## config.mk

```make
export PLATFORM = ihp-sg13g2
export DESIGN_NAME = axi_burst_master
export DESIGN_NICKNAME = d
export VERILOG_FILES = /design/src/rtl/axi_pkg.sv /design/src/rtl/axi_burst_master.sv
export SDC_FILE = /design/constraint.sdc
export NUM_CORES = 1
export LEC_CHECK = 0
export ABC_AREA = 1
export BUFFER_PORTS_ARGS = -buffer_cell sg13g2_buf_2
export CAP_MARGIN = 40
export CELL_PAD_IN_SITES_DETAIL_PLACEMENT = 0
export CELL_PAD_IN_SITES_GLOBAL_PLACEMENT = 1
export CORE_MARGIN = 35
export CORE_UTILIZATION = 29
export DETAILED_ROUTE_END_ITERATION = 10
export HOLD_SLACK_MARGIN = 0.08
export PLACE_DENSITY = 0.88
export SLEW_MARGIN = 15
export SYNTH_ARGS = -nofsm -noshare
export SYNTH_HDL_FRONTEND = slang
export SYNTH_SLANG_ARGS = --single-unit
```

## constraint.sdc

```tcl
create_clock -name aclk_i -period 1.5 [get_ports aclk_i]
set_input_delay 0.225 -clock aclk_i [delete_from_list [all_inputs] [get_ports aclk_i]]
set_output_delay 0.225 -clock aclk_i [all_outputs]
set_load 0.05 [all_outputs]
```

## src/rtl/axi_pkg.sv

```systemverilog
// Shared AXI4 definitions for the burst master.
// Contents: burst and response encodings, the default AxCACHE value and the
// burst-master FSM state type.
package axi_pkg;

    typedef enum logic [1:0] {
        BURST_FIXED = 2'b00,
        BURST_INCR  = 2'b01,
        BURST_WRAP  = 2'b10
    } burst_e;

    typedef enum logic [1:0] {
        RESP_OKAY   = 2'b00,
        RESP_EXOKAY = 2'b01,
        RESP_SLVERR = 2'b10,
        RESP_DECERR = 2'b11
    } resp_e;

    // Normal non-cacheable bufferable.
    localparam logic [3:0] CACHE_DEFAULT = 4'b0011;

    typedef enum logic [2:0] {
        StIdle,
        StWrAddr,
        StWrData,
        StWrResp,
        StRdAddr,
        StRdData,
        StDone
    } state_e;

endpackage

```

## src/rtl/axi_burst_master.sv

```systemverilog
// Single-outstanding AXI4 INCR burst master.
// Accepts one command (address, beats-1, log2 beat bytes, direction), runs the
// matching AXI read or write burst, streams write data in / read data out and
// reports one completion status pulse per command.
//
// Ports:
//   aclk_i, areset_ni         clock, synchronous active-low reset
//   cmd_*                     command handshake and fields
//   wr_*                      write-data input stream (passes through to W)
//   rd_*                      read-data output stream (passes through from R)
//   done_valid_o/done_resp_o  one-cycle completion pulse and AXI-coded status
//   aw_*, w_*, b_*, ar_*, r_* AXI4 master channels
//
// Build option: define AXI_BMASTER_4K_CHECK_EN to reject commands that cross
// a 4 KB page (completed with DECERR and no bus activity).
module axi_burst_master
    import axi_pkg::*;
#(
    parameter int unsigned ADDR_BITS = 32,
    parameter int unsigned DATA_BITS = 32,
    parameter int unsigned LEN_BITS  = 8,
    parameter int unsigned SIZE_BITS = 3
) (
    input  logic                   aclk_i,
    input  logic                   areset_ni,

    input  logic                   cmd_valid_i,
    output logic                   cmd_ready_o,
    input  logic                   cmd_write_i,
    input  logic [ADDR_BITS-1:0]   cmd_addr_i,
    input  logic [LEN_BITS-1:0]    cmd_len_i,
    input  logic [SIZE_BITS-1:0]   cmd_size_i,

    input  logic                   wr_valid_i,
    output logic                   wr_ready_o,
    input  logic [DATA_BITS-1:0]   wr_data_i,
    input  logic [DATA_BITS/8-1:0] wr_strb_i,

    output logic                   rd_valid_o,
    input  logic                   rd_ready_i,
    output logic [DATA_BITS-1:0]   rd_data_o,
    output logic                   rd_last_o,

    output logic                   done_valid_o,
    output logic [1:0]             done_resp_o,

    output logic                   aw_valid_o,
    input  logic                   aw_ready_i,
    output logic [ADDR_BITS-1:0]   aw_addr_o,
    output logic [LEN_BITS-1:0]    aw_len_o,
    output logic [SIZE_BITS-1:0]   aw_size_o,
    output logic [1:0]             aw_burst_o,
    output logic [3:0]             aw_cache_o,

    output logic                   w_valid_o,
    input  logic                   w_ready_i,
    output logic [DATA_BITS-1:0]   w_data_o,
    output logic [DATA_BITS/8-1:0] w_strb_o,
    output logic                   w_last_o,

    input  logic                   b_valid_i,
    output logic                   b_ready_o,
    input  logic [1:0]             b_resp_i,

    output logic                   ar_valid_o,
    input  logic                   ar_ready_i,
    output logic [ADDR_BITS-1:0]   ar_addr_o,
    output logic [LEN_BITS-1:0]    ar_len_o,
    output logic [SIZE_BITS-1:0]   ar_size_o,
    output logic [1:0]             ar_burst_o,
    output logic [3:0]             ar_cache_o,

    input  logic                   r_valid_i,
    output logic                   r_ready_o,
    input  logic [DATA_BITS-1:0]   r_data_i,
    input  logic [1:0]             r_resp_i,
    input  logic                   r_last_i
);

    localparam int unsigned StrbBits = DATA_BITS / 8;
    // Largest legal AxSIZE for this data width.
    localparam logic [SIZE_BITS-1:0] SizeMax = SIZE_BITS'($clog2(StrbBits));

    state_e               state_q, state_d;
    logic [ADDR_BITS-1:0] addr_q, addr_d;
    logic [LEN_BITS-1:0]  len_q, len_d;
    logic [SIZE_BITS-1:0] size_q, size_d;
    // One bit wider than len so a 2^LEN_BITS-beat burst never wraps.
    logic [LEN_BITS:0]    cnt_q, cnt_d;
    logic [1:0]           resp_q, resp_d;

    logic [LEN_BITS:0]    len_ext;
    logic                 cnt_at_len;
    logic                 cross_4k;

    assign len_ext    = {1'b0, len_q};
    assign cnt_at_len = (cnt_q == len_ext);

`ifdef AXI_BMASTER_4K_CHECK_EN
    logic [ADDR_BITS-1:0] cmd_bytes;
    logic [ADDR_BITS-1:0] cmd_last_addr;

    always_comb begin
        cmd_bytes     = (ADDR_BITS'(cmd_len_i) + ADDR_BITS'(1)) << cmd_size_i;
        cmd_last_addr = cmd_addr_i + cmd_bytes - ADDR_BITS'(1);
        cross_4k      = (cmd_last_addr[ADDR_BITS-1:12] != cmd_addr_i[ADDR_BITS-1:12]);
    end
`else
    assign cross_4k = 1'b0;
`endif

    // State register.
    always_ff @(posedge aclk_i) begin
        if (!areset_ni) begin
            state_q <= StIdle;
            addr_q  <= '0;
            len_q   <= '0;
            size_q  <= '0;
            cnt_q   <= '0;
            resp_q  <= RESP_OKAY;
        end else begin
            state_q <= state_d;
            addr_q  <= addr_d;
            len_q   <= len_d;
            size_q  <= size_d;
            cnt_q   <= cnt_d;
            resp_q  <= resp_d;
        end
    end

    // Next-state and datapath update.
    always_comb begin
        state_d = state_q;
        addr_d  = addr_q;
        len_d   = len_q;
        size_d  = size_q;
        cnt_d   = cnt_q;
        resp_d  = resp_q;

        unique case (state_q)
            StIdle: begin
                if (cmd_valid_i) begin
                    addr_d = cmd_addr_i;
                    len_d  = cmd_len_i;
                    size_d = cmd_size_i;
                    cnt_d  = '0;
                    resp_d = RESP_OKAY;
                    if (cmd_size_i > SizeMax) begin
                        resp_d  = RESP_SLVERR;
                        state_d = StDone;
                    end else if (cross_4k) begin
                        resp_d  = RESP_DECERR;
                        state_d = StDone;
                    end else begin
                        state_d = cmd_write_i ? StWrAddr : StRdAddr;
                    end
                end
            end
            StWrAddr: begin
                if (aw_ready_i) state_d = StWrData;
            end
            StWrData: begin
                if (wr_valid_i && w_ready_i) begin
                    if (cnt_at_len) state_d = StWrResp;
                    else            cnt_d   = cnt_q + (LEN_BITS+1)'(1);
                end
            end
            StWrResp: begin
                if (b_valid_i) begin
                    resp_d  = b_resp_i;
                    state_d = StDone;
                end
            end
            StRdAddr: begin
                if (ar_ready_i) state_d = StRdData;
            end
            StRdData: begin
                if (r_valid_i && rd_ready_i) begin
                    // First non-OKAY response is kept.
                    if (resp_q == RESP_OKAY) resp_d = r_resp_i;
                    // Saturate at len+1: any value other than len at r_last
                    // flags a short or over-long burst.
                    if (cnt_q <= len_ext) cnt_d = cnt_q + (LEN_BITS+1)'(1);
                    if (r_last_i) begin
                        if (!cnt_at_len) resp_d = RESP_SLVERR;
                        state_d = StDone;
                    end
                end
            end
            StDone: begin
                state_d = StIdle;
            end
            default: begin
                state_d = StIdle;
            end
        endcase
    end

    // State-decoded outputs.
    always_comb begin
        cmd_ready_o  = 1'b0;
        wr_ready_o   = 1'b0;
        rd_valid_o   = 1'b0;
        rd_last_o    = 1'b0;
        done_valid_o = 1'b0;
        done_resp_o  = RESP_OKAY;
        aw_valid_o   = 1'b0;
        w_valid_o    = 1'b0;
        w_last_o     = 1'b0;
        b_ready_o    = 1'b0;
        ar_valid_o   = 1'b0;
        r_ready_o    = 1'b0;

        unique case (state_q)
            StIdle: begin
                // Held low while reset is asserted.
                cmd_ready_o = areset_ni;
            end
            StWrAddr: begin
                aw_valid_o = 1'b1;
            end
            StWrData: begin
                w_valid_o  = wr_valid_i;
                wr_ready_o = w_ready_i;
                w_last_o   = cnt_at_len;
            end
            StWrResp: begin
                b_ready_o = 1'b1;
            end
            StRdAddr: begin
                ar_valid_o = 1'b1;
            end
            StRdData: begin
                rd_valid_o = r_valid_i;
                r_ready_o  = rd_ready_i;
                rd_last_o  = r_last_i;
            end
            StDone: begin
                done_valid_o = 1'b1;
                done_resp_o  = resp_q;
            end
            default: begin
                cmd_ready_o = 1'b0;
            end
        endcase
    end

    assign rd_data_o  = r_data_i;
    assign w_data_o   = wr_data_i;
    assign w_strb_o   = wr_strb_i;

    assign aw_addr_o  = addr_q;
    assign aw_len_o   = len_q;
    assign aw_size_o  = size_q;
    assign aw_burst_o = BURST_INCR;
    assign aw_cache_o = CACHE_DEFAULT;

    assign ar_addr_o  = addr_q;
    assign ar_len_o   = len_q;
    assign ar_size_o  = size_q;
    assign ar_burst_o = BURST_INCR;
    assign ar_cache_o = CACHE_DEFAULT;

endmodule

```

* After elaboration in Yosys (flattened, before gate mapping)
Cells that the tools add are included. W data, S select, Z words.
Word-level totals: output and inout bits 179, word-level logic and storage cells 73, input bits 127, bits in registers 57
Cells by class: magnitude comparators 2, eq/ne operators 17, mux-type cells 37, add/sub/neg operators 1, reductions and logical operators 10
Operators with widths (count):
- $mux W9 | 5
- $mux W3 | 10
- $pmux W9 S3 | 1
- $ne A2 B2 Y1 const B | 10
- $pmux W3 S6 | 1
- $mux W2 | 8
- $mux W1 | 11
- $add A9 B1 Y9 const B | 1
- $eq A3 B3 Y1 const B | 3
- $eq A9 B8 Y1 | 1
- $le A9 B8 Y1 | 1
- $reduce_and A8 Y1 | 1
- $eq A3 B2 Y1 const B | 2
- $pmux W2 S3 | 1
- $reduce_and A6 Y1 | 1
- $reduce_bool A3 Y1 | 2
- $reduce_and A4 Y1 | 1
- $eq A3 B1 Y1 const B | 1
- $gt A3 B2 Y1 const B | 1
- $logic_not A3 Y1 | 1
- $logic_and A1 B1 Y1 | 2
- $logic_not A2 Y1 | 1
- $reduce_and A2 Y1 | 1

* Depth between registers and ports, before layout
Gate-level depths: netlist (run 1).
depth after elaboration 6, mapped depth 17, gate-level depth less buffers 17

* Worst setup path after synthesis (run 1)
Ideal clock, no wire load.
path kind register to register, from register len_q[6] (netlist: ar_len_o[6]), to register cnt_q[0], stages on the path, launching flop included 12, path buffers 0, slack 19 ps, arrival 1364 ps, setup time 117 ps, data required time 1383 ps, period minus slack after synthesis 1481 ps, path through dfrbpq_1 nor2_1 nor4_1 nand4_1 nor2_2 inv_2 nor2_2 nor2b_2 nand2_2 inv_4 nor2_2 nor2_2
Between the ends: word-level cells in the longest chain between the ends 3, elaborated cells between the ends (all ways) 5, those cells by class order compare (1); eq/ne (3); reduce/logical (1)
RTL lines:
- start, declared | RTL line axi_burst_master.sv:86 | logic [LEN_BITS-1:0] len_q, len_d;
- start signal, assigned | RTL line axi_burst_master.sv:124 | len_q <= len_d;
- $le A9 B8 Y1 / $eq A9 B8 Y1 (equally long branches) | RTL line axi_burst_master.sv:183, axi_burst_master.sv:97
- $ne A2 B2 Y1 (no line)
- $reduce_and A6 Y1 (no line) (*)
- end signal, assigned | RTL line axi_burst_master.sv:126 | cnt_q <= cnt_d;
- end, declared | RTL line axi_burst_master.sv:89 | logic [LEN_BITS:0] cnt_q, cnt_d;
Every way passes the cells marked *; elsewhere a longest branch is shown, timed or not. A chain may end at the register's enable or synchronous reset.

* Worst setup path in the final report (run 1)
from register cnt_q[1], to output w_last_o
Between the ends: word-level cells in the longest chain between the ends 2
RTL lines:
- $eq A9 B8 Y1 | RTL line axi_burst_master.sv:97 | assign cnt_at_len = (cnt_q == len_ext);
- $mux W1 | RTL line axi_burst_master.sv:214 | unique case (state_q)
- end, declared | RTL line axi_burst_master.sv:59 | output logic w_last_o,
Every way passes these cells.

==> results of run 1 <==
-- through the flow --
stage	util (%)	worst slack, ns
floorplan	-	0.01863
global placement	35.41	0.1680
detailed placement	35.41	0.1346
CTS	39.41	0.006821
global route	40.08	-0.06919
finish	40.08	0.06531
-- synth_stat cells, drive strengths merged, types with 2 or more instances --
library cell / instances / area share (%)
a22oi: 6 / 1.0
nor4: 2 / 0.34
nand3: 14 / 2.0
inv: 77 / 7.1
a21o: 2 / 0.40
o21ai: 52 / 7.3
nor2b: 7 / 1.0
nand2: 48 / 5.8
nor2: 39 / 5.5
buf: 138 / 16
a21oi: 57 / 8.1
nor3: 7 / 1.2
dfrbpq: 57 / 43
-- how the worst max path moves through the flow --
stage	startpoint	to	slack [ns]	depth (start not counted)
5_1_grt	cnt_q[0]	w_last_o	-0.07	9
3_5_place_dp	state_q[2]	cnt_q[4]	0.13	9
2_1_floorplan	ar_len_o[6]	cnt_q[0]	0.02	11
3_3_place_gp	cnt_q[0]	cnt_q[8]	0.17	12
4_1_cts	cnt_q[7]	w_last_o	0.007	8
6_report	cnt_q[1]	w_last_o	0.07	9
-- area by class of cell --
class / instances / area, um2 / area share (%)
sequential: 57 / 2812 / 32.83
clock inverter: 7 / 38.10 / 0.4448
clock buffer: 17 / 749.3 / 8.748
tie: 69 / 500.8 / 5.846
inverter: 77 / 466.3 / 5.444
multi-input combinational: 239 / 2190 / 25.57
timing repair buffer: 203 / 1809 / 21.12
-- flip-flops by register name (all words and copies together) (netlist names) --
register	cells
ar_addr_o	32
ar_len_o	8
ar_size_o	3
cnt_q	9
resp_q	2
state_q	3
-- worst reg2reg max path: stages, from the launching register on --
cell and delay, ns:
dfrbpq_2 0.20, buf_1 0.09, buf_1 0.08, nand2_2 0.06
nor2_2 0.09, nand2_2 0.07, nor2_2 0.07, nand2_2 0.08
nor2_2 0.09, nand2_1 0.07, or2_1 0.11, a21oi_1 0.07
nand3_1 0.08, a21oi_1 0.09
-- metal layers --
metal   global-route usage [%]  wire length [um]  part of all wire [%]  vias up
Metal3                   8.666              8626                    46       35
Metal4                  0.1343               130                  0.70        0
Metal5                       0                 0                     0        -
Metal1                       -                 -                     -     1782
Metal2                   11.66              9924                    53     1416
-- what timing repair did --
item,in CTS,in global routing
setup buffers,3,15
setup endpoints to repair,1,15
gates resized for setup,11,13
pin swaps,4,11
-- layout by cell type, fill, tap and decap left out, types with 2 or more instances in the layout --
| cell type | count |
|---|---|
| a21o_1 | 2 |
| a21oi_1 | 56 |
| a22oi_1 | 6 |
| buf_1 | 40 |
| buf_16 | 16 |
| buf_2 | 159 |
| buf_4 | 2 |
| buf_8 | 3 |
| dfrbpq_1 | 46 |
| dfrbpq_2 | 11 |
| inv_1 | 72 |
| inv_2 | 7 |
| inv_4 | 4 |
| nand2_1 | 39 |
| nand2_2 | 9 |
| nand3_1 | 14 |
| nor2_1 | 19 |
| nor2_2 | 20 |
| nor2b_1 | 6 |
| nor3_1 | 4 |
| nor3_2 | 3 |
| o21ai_1 | 52 |
| tiehi | 63 |
| tielo | 6 |
-- report_power, final --
| group | switching [mW] | internal (mW) |
|---|---|---|
| Sequential | 0.242 | 2.65 |
| Clock | 0.606 | 1.61 |
| Combinational | 2.27 | 0.930 |
-- cells by family after synthesis --
| group | share of synthesized area, % |
|---|---|
| other | 0.2259 |
| AOI/OAI and AO/OA | 17.11 |
| and+or+nand+nor | 16.46 |
| DFF | 43.45 |
| buffers and inverters | 22.76 |
==> run summary, run 1 <==
The tools report the total of fill cells in the finished design as 1,399. In this run the tightest slew margin relative to its limit is 92.65%. After layout, the design draws a total of 8.300 mW. Setup repair after global routing could not meet its margin everywhere. For this design the ratio of total power to cell area is 968.9 nW/um2. The number of hold buffers added after cts is 0, and the critical path buffer and inverter count is 3.

The initial cell density of the core came out at 30.07%. The run gives 0.5736 as the weighted congestion at the end of routability-driven global placement. The hold path startpoint was cmd_len_i[6]. The ratio of final minimum period to clock period is 95.65%.

The mapped cell area came out at 6427 um2. Across the placement rows, the number of tap cells is 0. The via count normalized by instance count came out at 4.833. Endpoint with the worst hold slack: ar_len_o[6]. The number of rows in the core area was 38. The clock net in this run drives a total of 57 sinks. The logs give 1 for the total number of yosys warnings and 4 for the first-pass iteration count of the detailed router. Category of the most critical setup path: reg2out. The run gives 0 as the final number of hold-violating endpoints. Compared with the post-synthesis result, the final layout area differs by 33.29%. The first routing iteration left 113 violations. From left edge to right edge, the die measures 218.9 um. The worst IR drop on VDD came out at 9.350 mV.

TritonCTS built the clock tree. The logs give 0 for the count of antenna diodes in the layout and 43.45% for the sequential fraction of the synthesis area. A synthesized cell averages 12.53 um2. The hold path depth is 3, and the max-fanout violation count is 1. The wire length per cell after detailed routing was 27.93 um; the number of standard cells in the layout, taps in and fillers out was 669.

After detailed routing, the total wire length is 18,680 um. The core footprint is 21,370 um2, and the post-route minimum period is 1.435 ns. The synthesis-stage register bit count was 57; the clock network latency to the later pin of the worst-skew pair was 0.29 ns. The clock passes through at most 2 buffers. The cell class contributing the biggest share of worst-path delay is simple AND/OR/NAND/NOR gates. The wire length of the first global-routing pass came out at 26,010 um. Of all nets on the critical path, the largest fanout is 4. The number of placed instances, taps included, is 627. On the final layout, the worst clock skew is 0.009777 ns.

The dominant register cell in the synthesized netlist is dfrbpq_1. The setup violation total in the final timing report came out at 0. The worst hold path belongs to the class in2reg. Global routing finished with a remaining overflow of 0.

The count of buffers added on input and output ports is 157. The clock tree synthesis step divided the H-tree into 4 levels. The final reports fail on fanout limit.

Entering global routing, the biggest net connects 17 pins. Clock-pin slew was measured on the worst setup and hold paths at 0.03 ns. Among the stages of the critical path, the cell type that occurs most often is nor2_2. Counting the buffers created by CTS gives 17.

In this run the remaining antenna-violating nets after routing total 0. The post-route netlist has 35.58% of its cells at a drive strength greater than 1. STA puts the critical path data required time at 1.27 ns.

The maximum operating frequency came out at 697.0 MHz. The post-layout net count was 791. Hold timing on the final database bottoms out at a slack of 0.1368 ns. The cell with the biggest individual delay on the critical path is dfrbpq_2.

The slew at the pin closest to its max-slew limit is 0.1844 ns, and the number of vias after detailed routing is 3,233. The via count of the first global-routing pass was 3,423. Endpoint of the most critical register-to-register path: cnt_q[8].

The worst setup path is launched from a flip-flop. Setup slack on the worst reg-to-reg path comes out at 0.12 ns. The post-detailed-placement half-perimeter wirelength came out at 15,780 um. For the count of cell types in the netlist, the log shows 29. The signal on the critical path passes through inv_4 -> nand2_1 -> nand2_2 -> nor3_2 -> nand4_1 -> nor2_2 -> inv_2 -> nor2_2 -> buf_8.

After technology mapping, the gate count stands at 513. The largest single stage delay on the critical path is 0.20 ns. The worst reg-to-reg path cell count was 13; the total cell area at the placement stage was 7568 um2. Across every metal layer, demand over resource in global routing totals 5.042%. The start of the worst register-to-register path is cnt_q[0]. The run gives 1.21 ns as the arrival time at the worst endpoint. The run gives 0 as the DRC violation count after routing. The tools report the sort of element at the end of the critical path as an output pin.

The tools report the reported leakage power as 850.1 nW. CTS placed an instance of buf_8 at the clock tree root. The area of the die is 47,900 um2, and the reported max-cap violation count is 0. The floorplan step set the die height to 218.9 um. The finished cells cover 8566 um2.

Setup total negative slack on the finished layout was measured at 0 ns. The flow ran to the end, but the final reports show violations. In this run the count of I/O pins placed on the die edge is 306.

The initial antenna violation count was 0; the final number of max-transition violations was 0.
(Power assumes the default switching activity.)
==> run 2: changes to the inputs <==
--- a/config.mk
+++ b/config.mk
@@ -11,10 +11,11 @@
 export CELL_PAD_IN_SITES_DETAIL_PLACEMENT = 0
 export CELL_PAD_IN_SITES_GLOBAL_PLACEMENT = 1
 export CORE_MARGIN = 35
-export CORE_UTILIZATION = 29
+export CORE_UTILIZATION = 31
 export DETAILED_ROUTE_END_ITERATION = 10
 export HOLD_SLACK_MARGIN = 0.08
-export PLACE_DENSITY = 0.88
+export MAX_ROUTING_LAYER = Metal4
+export PLACE_DENSITY = 0.93
 export SLEW_MARGIN = 15
 export SYNTH_ARGS = -nofsm -noshare
 export SYNTH_HDL_FRONTEND = slang
==> constraint.sdc (replaced) <==
create_clock -name aclk_i -period 1.66 [get_ports aclk_i]
set_input_delay 0.249 -clock aclk_i [delete_from_list [all_inputs] [get_ports aclk_i]]
set_output_delay 0.249 -clock aclk_i [all_outputs]
set_load 0.05 [all_outputs]
==> run 2 against run 1 <==
- the run still ends with fanout limit unresolved
- die area decreased by 4.4%
- non-clock buffer count down 16
- cell count fell by 2.4%
- largest cell class unchanged
- final area fell by 2.0%
- critical endpoint unchanged
==> run summary, run 2 (synthesized netlist as in run 1, its figures left out) <==
The flow ran to the end, but the final reports show violations. The final reports fail on fanout limit. Endpoint with the worst hold slack: ar_addr_o[24]. The logs give 0 for the initial antenna violation count and 0.7263 for the weighted congestion at the end of routability-driven global placement. The final layout contains 775 nets. Measured along the x axis, the die boundary spans 214.0 um.

The routed design uses 8245 um of Metal3 wire. Setup violations remaining at the end of the flow were counted as 0. The H-tree was split into 4 levels.

The via count of the first global-routing pass is 3,374. Most common cell after layout, fill and taps aside: buf_2. For this design the ratio of total power to cell area is 881.0 nW/um2. The total area inside the core boundary comes to 20,070 um2. The logs give 25,760 um for the wire length of the first global-routing pass and 7.393 mW for the total power. Row generation in the floorplan step produced 37 rows.

Of all nets on the critical path, the largest fanout is 3. The register with the most flip-flops in the layout has 32 of them. Buffers placed on the I/O ports in this run total 157.

The worst-case IR drop observed on VDD is 22.84 mV. The tools report the post-detailed-placement half-perimeter wirelength as 15,620 um. The slew at the pin closest to its max-slew limit was 0.2468 ns; the clock net sink count was 57.

Setup slack on the worst reg-to-reg path comes out at 0.24 ns. The hold path startpoint is cmd_addr_i[24]. The max-fanout violation count was 1; the number of hold buffers added after cts was 0.

The count of antenna diodes in the layout was 0. In the final routing, the length of wire on Metal2 measures 9749 um. The tools report the final worst setup slack as 0.1532 ns. The number of cells on the worst reg-to-reg path is 12. The tools report the arrival time at the worst endpoint as 1.26 ns. The worst setup path is launched from a flip-flop.

The ratio of cells with drive above 1 in the final layout works out to 33.54%. The run gives 0 as the final number of hold-violating endpoints. TritonCTS built the clock tree.

Across the placement rows, the number of tap cells is 0. The number of clock buffers added by TritonCTS is 17. Detailed-routed wire length on Metal4: 182 um.

The critical path is of the reg2out type. The wire length per cell after detailed routing was 27.84 um. Static timing analysis puts the maximum clock frequency at 663.6 MHz. The tools report the root buffer cell as buf_8. Pin placement for this block handled 306 I/O pins. Once layout is done, the placed cells without fillers occupy 8392 um2. For the largest net degree at the start of global routing, the log shows 17.

The final number of max-transition violations is 0. Cells fill 41.81% of the core in the end. The worst setup timing slack at the placement stage is 0.2693 ns, and the DRC violation count after routing is 0. Summed over all cells, the static leakage comes to 776.9 nW. The post-route minimum period came out at 1.507 ns. Ratio of final minimum period to clock period: 90.77%. Summed over all layers, the routed wires come to 18,180 um. After global routing the overflow that remains totals 0.

The die outline height came out at 214.0 um. For this run, the detailed router's first-pass iteration total came to 4. For the required time at the endpoint of the critical path, the log shows 1.41 ns. Headroom to the max-slew limit came out at 90.16%. After detailed placement, the total cell area comes to 7542 um2. Sort of element at the end of the critical path: an output pin.

The floorplan step defined a die boundary enclosing 45,790 um2. The reported max-cap violation count is 0, and the clock skew after layout is 0.005138 ns. Compared with the post-synthesis result, the final layout area differs by 30.58%. The detail route stage leaves a number of antenna-violating nets equal to 0. The tools report the buffer depth of the longest clock path as 2. The initial cell density of the core came out at 32.02%. Endpoint of the most critical register-to-register path: cnt_q[2]. The via count normalized by instance count works out to 4.966. Global routing consumed, over all layers together, 7.225% of the routing resources.

The first routing iteration left 109 violations. The final route contains 3,243 vias. Leaving out fill and tap cells, the most frequent cells in the layout are 157 x buf_2, 75 x inv_1, 63 x tiehi, 56 x a21oi_1, 55 x dfrbpq_1. After routing, the total negative slack on setup checks comes to 0 ns. Hold path depth: 3.

In this run the worst hold path is classified as in2reg. After clock tree synthesis, the clock-pin slew on the worst setup and hold paths is 0.03 ns. Clock latency on the worst-skew pair, taken at its later pin, is 0.29 ns. Start of the worst register-to-register path: cnt_q[2].
[run 2: cell types whose count changed in the layout (fill, tap and decap cells not counted), sizes merged]
| cell | delta |
|---|---|
| buf | -16 |
[run 2: area by class of cell]
type	count	area, um2
Fill cell	1294	11680
Sequential cell	57	2796
Multi-Input combinational cell	239	2179
Timing Repair Buffer	187	1675
Clock buffer	17	749.3
Tie cell	69	500.8
Inverter	77	453.6
Clock inverter	7	38.10
[run 2: per-stage QoR]
| stage | hold WS (ns) | cells |
|---|---|---|
| floorplan | 0.2964 | 580 |
| detailed placement | 0.2909 | 626 |
| CTS | 0.1338 | 650 |
| finish | 0.1656 | 653 |
| global placement | 0.2860 | 626 |
| global route | 0.1513 | 653 |
[run 2: worst max path at each step]
stage | startpoint | to | slack (ns) | depth (start not counted)
CTS | cnt_q[0] | w_last_o | 0.03 | 9
finish | cnt_q[2] | w_last_o | 0.15 | 7
detailed placement | state_q[2] | cnt_q[5] | 0.27 | 8
floorplan | ar_len_o[6] | cnt_q[0] | 0.18 | 11
global route | ar_len_o[2] | w_last_o | -0.02 | 8
global placement | cnt_q[0] | cnt_q[3] | 0.31 | 12
[run 2: worst max-delay path, cell delays in order, from the launching register on]
cell      delay (ns)
dfrbpq_1        0.22
nor2_1          0.09
nor4_2          0.15
nand4_1         0.16
nor2_2          0.12
inv_2           0.05
nor2_2          0.08
buf_8           0.11
[run 2: timing repair]
action                                 4_1_cts  5_1_grt
setup buffers                                0        3
gates resized for setup                      0        7
endpoints found under the hold margin        0        0
setup endpoints to repair                    0        1
[run 2: layer usage]
layer   global-route usage [%]  share of wire [%]  vias to the layer above
Metal1                       -                  -                     1747
Metal2                   12.68                 54                     1452
Metal3                   8.524                 45                       44
Metal4                  0.1240                1.0                        0
Metal5                       -                  0                        -
[run 2: report_power, final]
part	internal [mW]	total, mW	switching [mW]
Combinational	0.792	2.80	2.01
Clock	1.45	1.99	0.538
Sequential	2.38	2.60	0.220
Total	4.62	7.39	2.77
==> run 3: changes to the inputs <==
--- a/config.mk
+++ b/config.mk
@@ -14,7 +14,6 @@
 export CORE_UTILIZATION = 31
 export DETAILED_ROUTE_END_ITERATION = 10
 export HOLD_SLACK_MARGIN = 0.08
-export MAX_ROUTING_LAYER = Metal4
 export PLACE_DENSITY = 0.93
 export SLEW_MARGIN = 15
 export SYNTH_ARGS = -nofsm -noshare
==> run 3 against run 2 <==
- the run still ends with fanout limit unresolved
- final area unchanged
- sequential power about the same
- register-to-register slack about the same
- combinational power about the same
- critical path type unchanged
==> run summary, run 3 (synthesized netlist as in run 1, its figures left out) <==
After detailed placement, the total cell area comes to 7542 um2. In this run the count of I/O pins placed on the die edge is 306. The die is 214.0 um wide.

After the first detailed-routing iteration, the DRC count stood at 107. Timing analysis after detailed placement gives a worst setup slack of 0.2693 ns. Port buffering added 157 buffers. In this run the power density over the cells is 881.5 nW/um2.

The required time at the endpoint of the critical path was 1.41 ns; the worst IR drop on VDD was 23.08 mV. The number of nets with antenna violations after routing is 0, and the clock power share is 26.9%. The run gives 45,790 um2 as the area of the die.

Switching power as a share of total power: 37.48%. After floorplanning, the core was sized to cover 20,070 um2. Global routing used 5.232% of the available tracks across all layers. Traced cell by cell, the critical path runs through nor2_1 -> nor4_2 -> nand4_1 -> nor2_2 -> inv_2 -> nor2_2 -> buf_8.

Summed over all nets, the switching power comes to 2.772 mW. For this design the static power due to leakage is 776.5 nW. The sequential cell fraction of total power is 35.2%. Headroom to the max-slew limit came out at 90.14%. The wire-length estimate of the detail-placed layout is 15,620 um.

The via count normalized by instance count works out to 4.939. Data arrives at the worst endpoint at 1.26 ns. At the pin with the least slew margin, the transition time is 0.2471 ns. The tools report the cell area after layout as 8392 um2. For the final number of max-transition violations, the log shows 0.

Counting stages on the worst path, the most repeated cell is nor2_2. The buffer depth of the longest clock path is 2. The worst setup path is launched from a flip-flop. The wire length of the first global-routing pass is 25,760 um. The via count of the first global-routing pass is 3,351. The flow ran to the end, but the final reports show violations.

The library cell used most frequently in the layout, excluding fill and tap cells, is buf_2. Derived from the worst setup path, the maximum achievable clock frequency is 662.3 MHz. The register with the most flip-flops in the layout has 32 of them.

Counting every sink on the clock net gives 57. The path category of the worst min-delay check was in2reg. The largest single stage delay on the critical path is 0.22 ns.

The H-tree was split into 4 levels. After global routing the overflow that remains totals 0. At the later pin of the worst-skew pair, clock insertion delay measures 0.29 ns.

Compared with the post-synthesis result, the final layout area differs by 30.58%. The critical path in this run is classified as reg2out. After clock tree synthesis, the clock-pin slew on the worst setup and hold paths is 0.03 ns. For this design, the CTS-stage hold fixing added 0 buffers. Counting I/O delays and the setup requirement, the final critical path takes 1.510 ns. Along the worst path, the maximum fanout reaches 3. The worst setup path is captured at an output pin. The logs give 17 for the largest net degree at the start of global routing and 1 for the max-fanout violation count. The setup violation total in the final timing report came out at 0. The ratio of cells with drive above 1 in the final layout came out at 33.54%. Number of rows in the core area: 37. The DRC violation count after routing was 0; the weighted congestion at the end of routability-driven global placement was 0.5795.

The final hold slack was 0.1637 ns; the first-pass iteration count of the detailed router was 4. The ratio of final minimum period to clock period is 90.96%, and the combinational group share of total power is 37.8%. The final number of hold-violating endpoints came out at 0.

The die outline height is 214.0 um. Internal power comes to 4.624 mW. The run gives 0 as the initial antenna violation count. Leaving out fill and tap cells, the most frequent cells in the layout are 157 x buf_2, 75 x inv_1, 63 x tiehi, 56 x a21oi_1, 55 x dfrbpq_1.

Setup slack closes at 0.1500 ns. The detailed router placed 3,225 vias in this run. Max-cap violations in this run came to 0. The run gives 626 as the cell count after placement. For this run, the number of standard cells in the final layout without fillers is 653. Count of antenna diodes in the layout: 0. After detailed routing, the average wire length per cell comes to 27.84 um. Cells fill 41.81% of the core in the end.

Across the placement rows, the number of tap cells is 0. The root buffer cell is buf_8. TritonCTS built the clock tree.

The run gives 17 as the clock buffer count from CTS. The largest individual stage delay along the critical path comes from the cell dfrbpq_1. The logs give 775 for the post-layout net count and 0.005856 ns for the clock skew after layout. Once the floorplan was initialized, standard cells occupied 32.02% of the core. The routed design has 18,180 um of wire. The final reports fail on fanout limit.
## run 3: cell counts in the layout (fill, tap and decap cells not counted)
Identical to the previous run, type by type.
## run 3: layer usage
layer   wire length, um  share of wire (%)  track usage, %
Metal2             9765                 54           12.72
Metal3             8225                 45           8.524
Metal4              188                1.0          0.1240
Metal5                0                  0               0
## run 3: worst paths after layout
check / startpoint / cells after the start / slack, ns / to
hold / removal: cmd_addr_i[24] / 3 / 0.16 / ar_addr_o[24]
setup reg to reg: cnt_q[2] / 11 / 0.23 / cnt_q[5]
hold reg to reg: ar_addr_o[2] / 2 / 0.30 / ar_addr_o[2]
setup / recovery: cnt_q[2] / 7 / 0.15 / w_last_o
## run 3: layout make-up
type	instances	area, um2
Multi-Input combinational cell	239	2179
Tie cell	69	500.8
Clock buffer	17	749.3
Inverter	77	453.6
Fill cell	1295	11680
Sequential cell	57	2796
Clock inverter	7	38.10
Timing Repair Buffer	187	1675
## run 3: timing repair
item                       4_1_cts  5_1_grt
setup buffers                    0        3
setup endpoints to repair        0        1
gates resized for setup          0        7
## run 3: power by group through the flow
stage	sequential [mW]	combinational, mW	clock (mW)
4_1_cts	2.61	2.80	2.03
6_report	2.60	2.80	1.99
5_1_grt	2.65	3.04	2.09
2_1_floorplan	3.00	1.80	0
3_5_place_dp	2.62	2.79	0
3_3_place_gp	2.62	2.78	0
## run 3: critical path, delay by kind of cell, from the launching register on
kind,cells,cell delay (ns)
buffers and inverters,2,0.16
flip-flops,1,0.22
AND/OR/NAND/NOR,5,0.60
## run 3: through the flow
stage / power [mW] / TNS, ns
after floorplan: 4.797 / 0
after global placement: 5.392 / 0
after detailed placement: 5.412 / 0
after CTS: 7.441 / 0
after global routing: 7.777 / -0.01915
final: 7.397 / 0
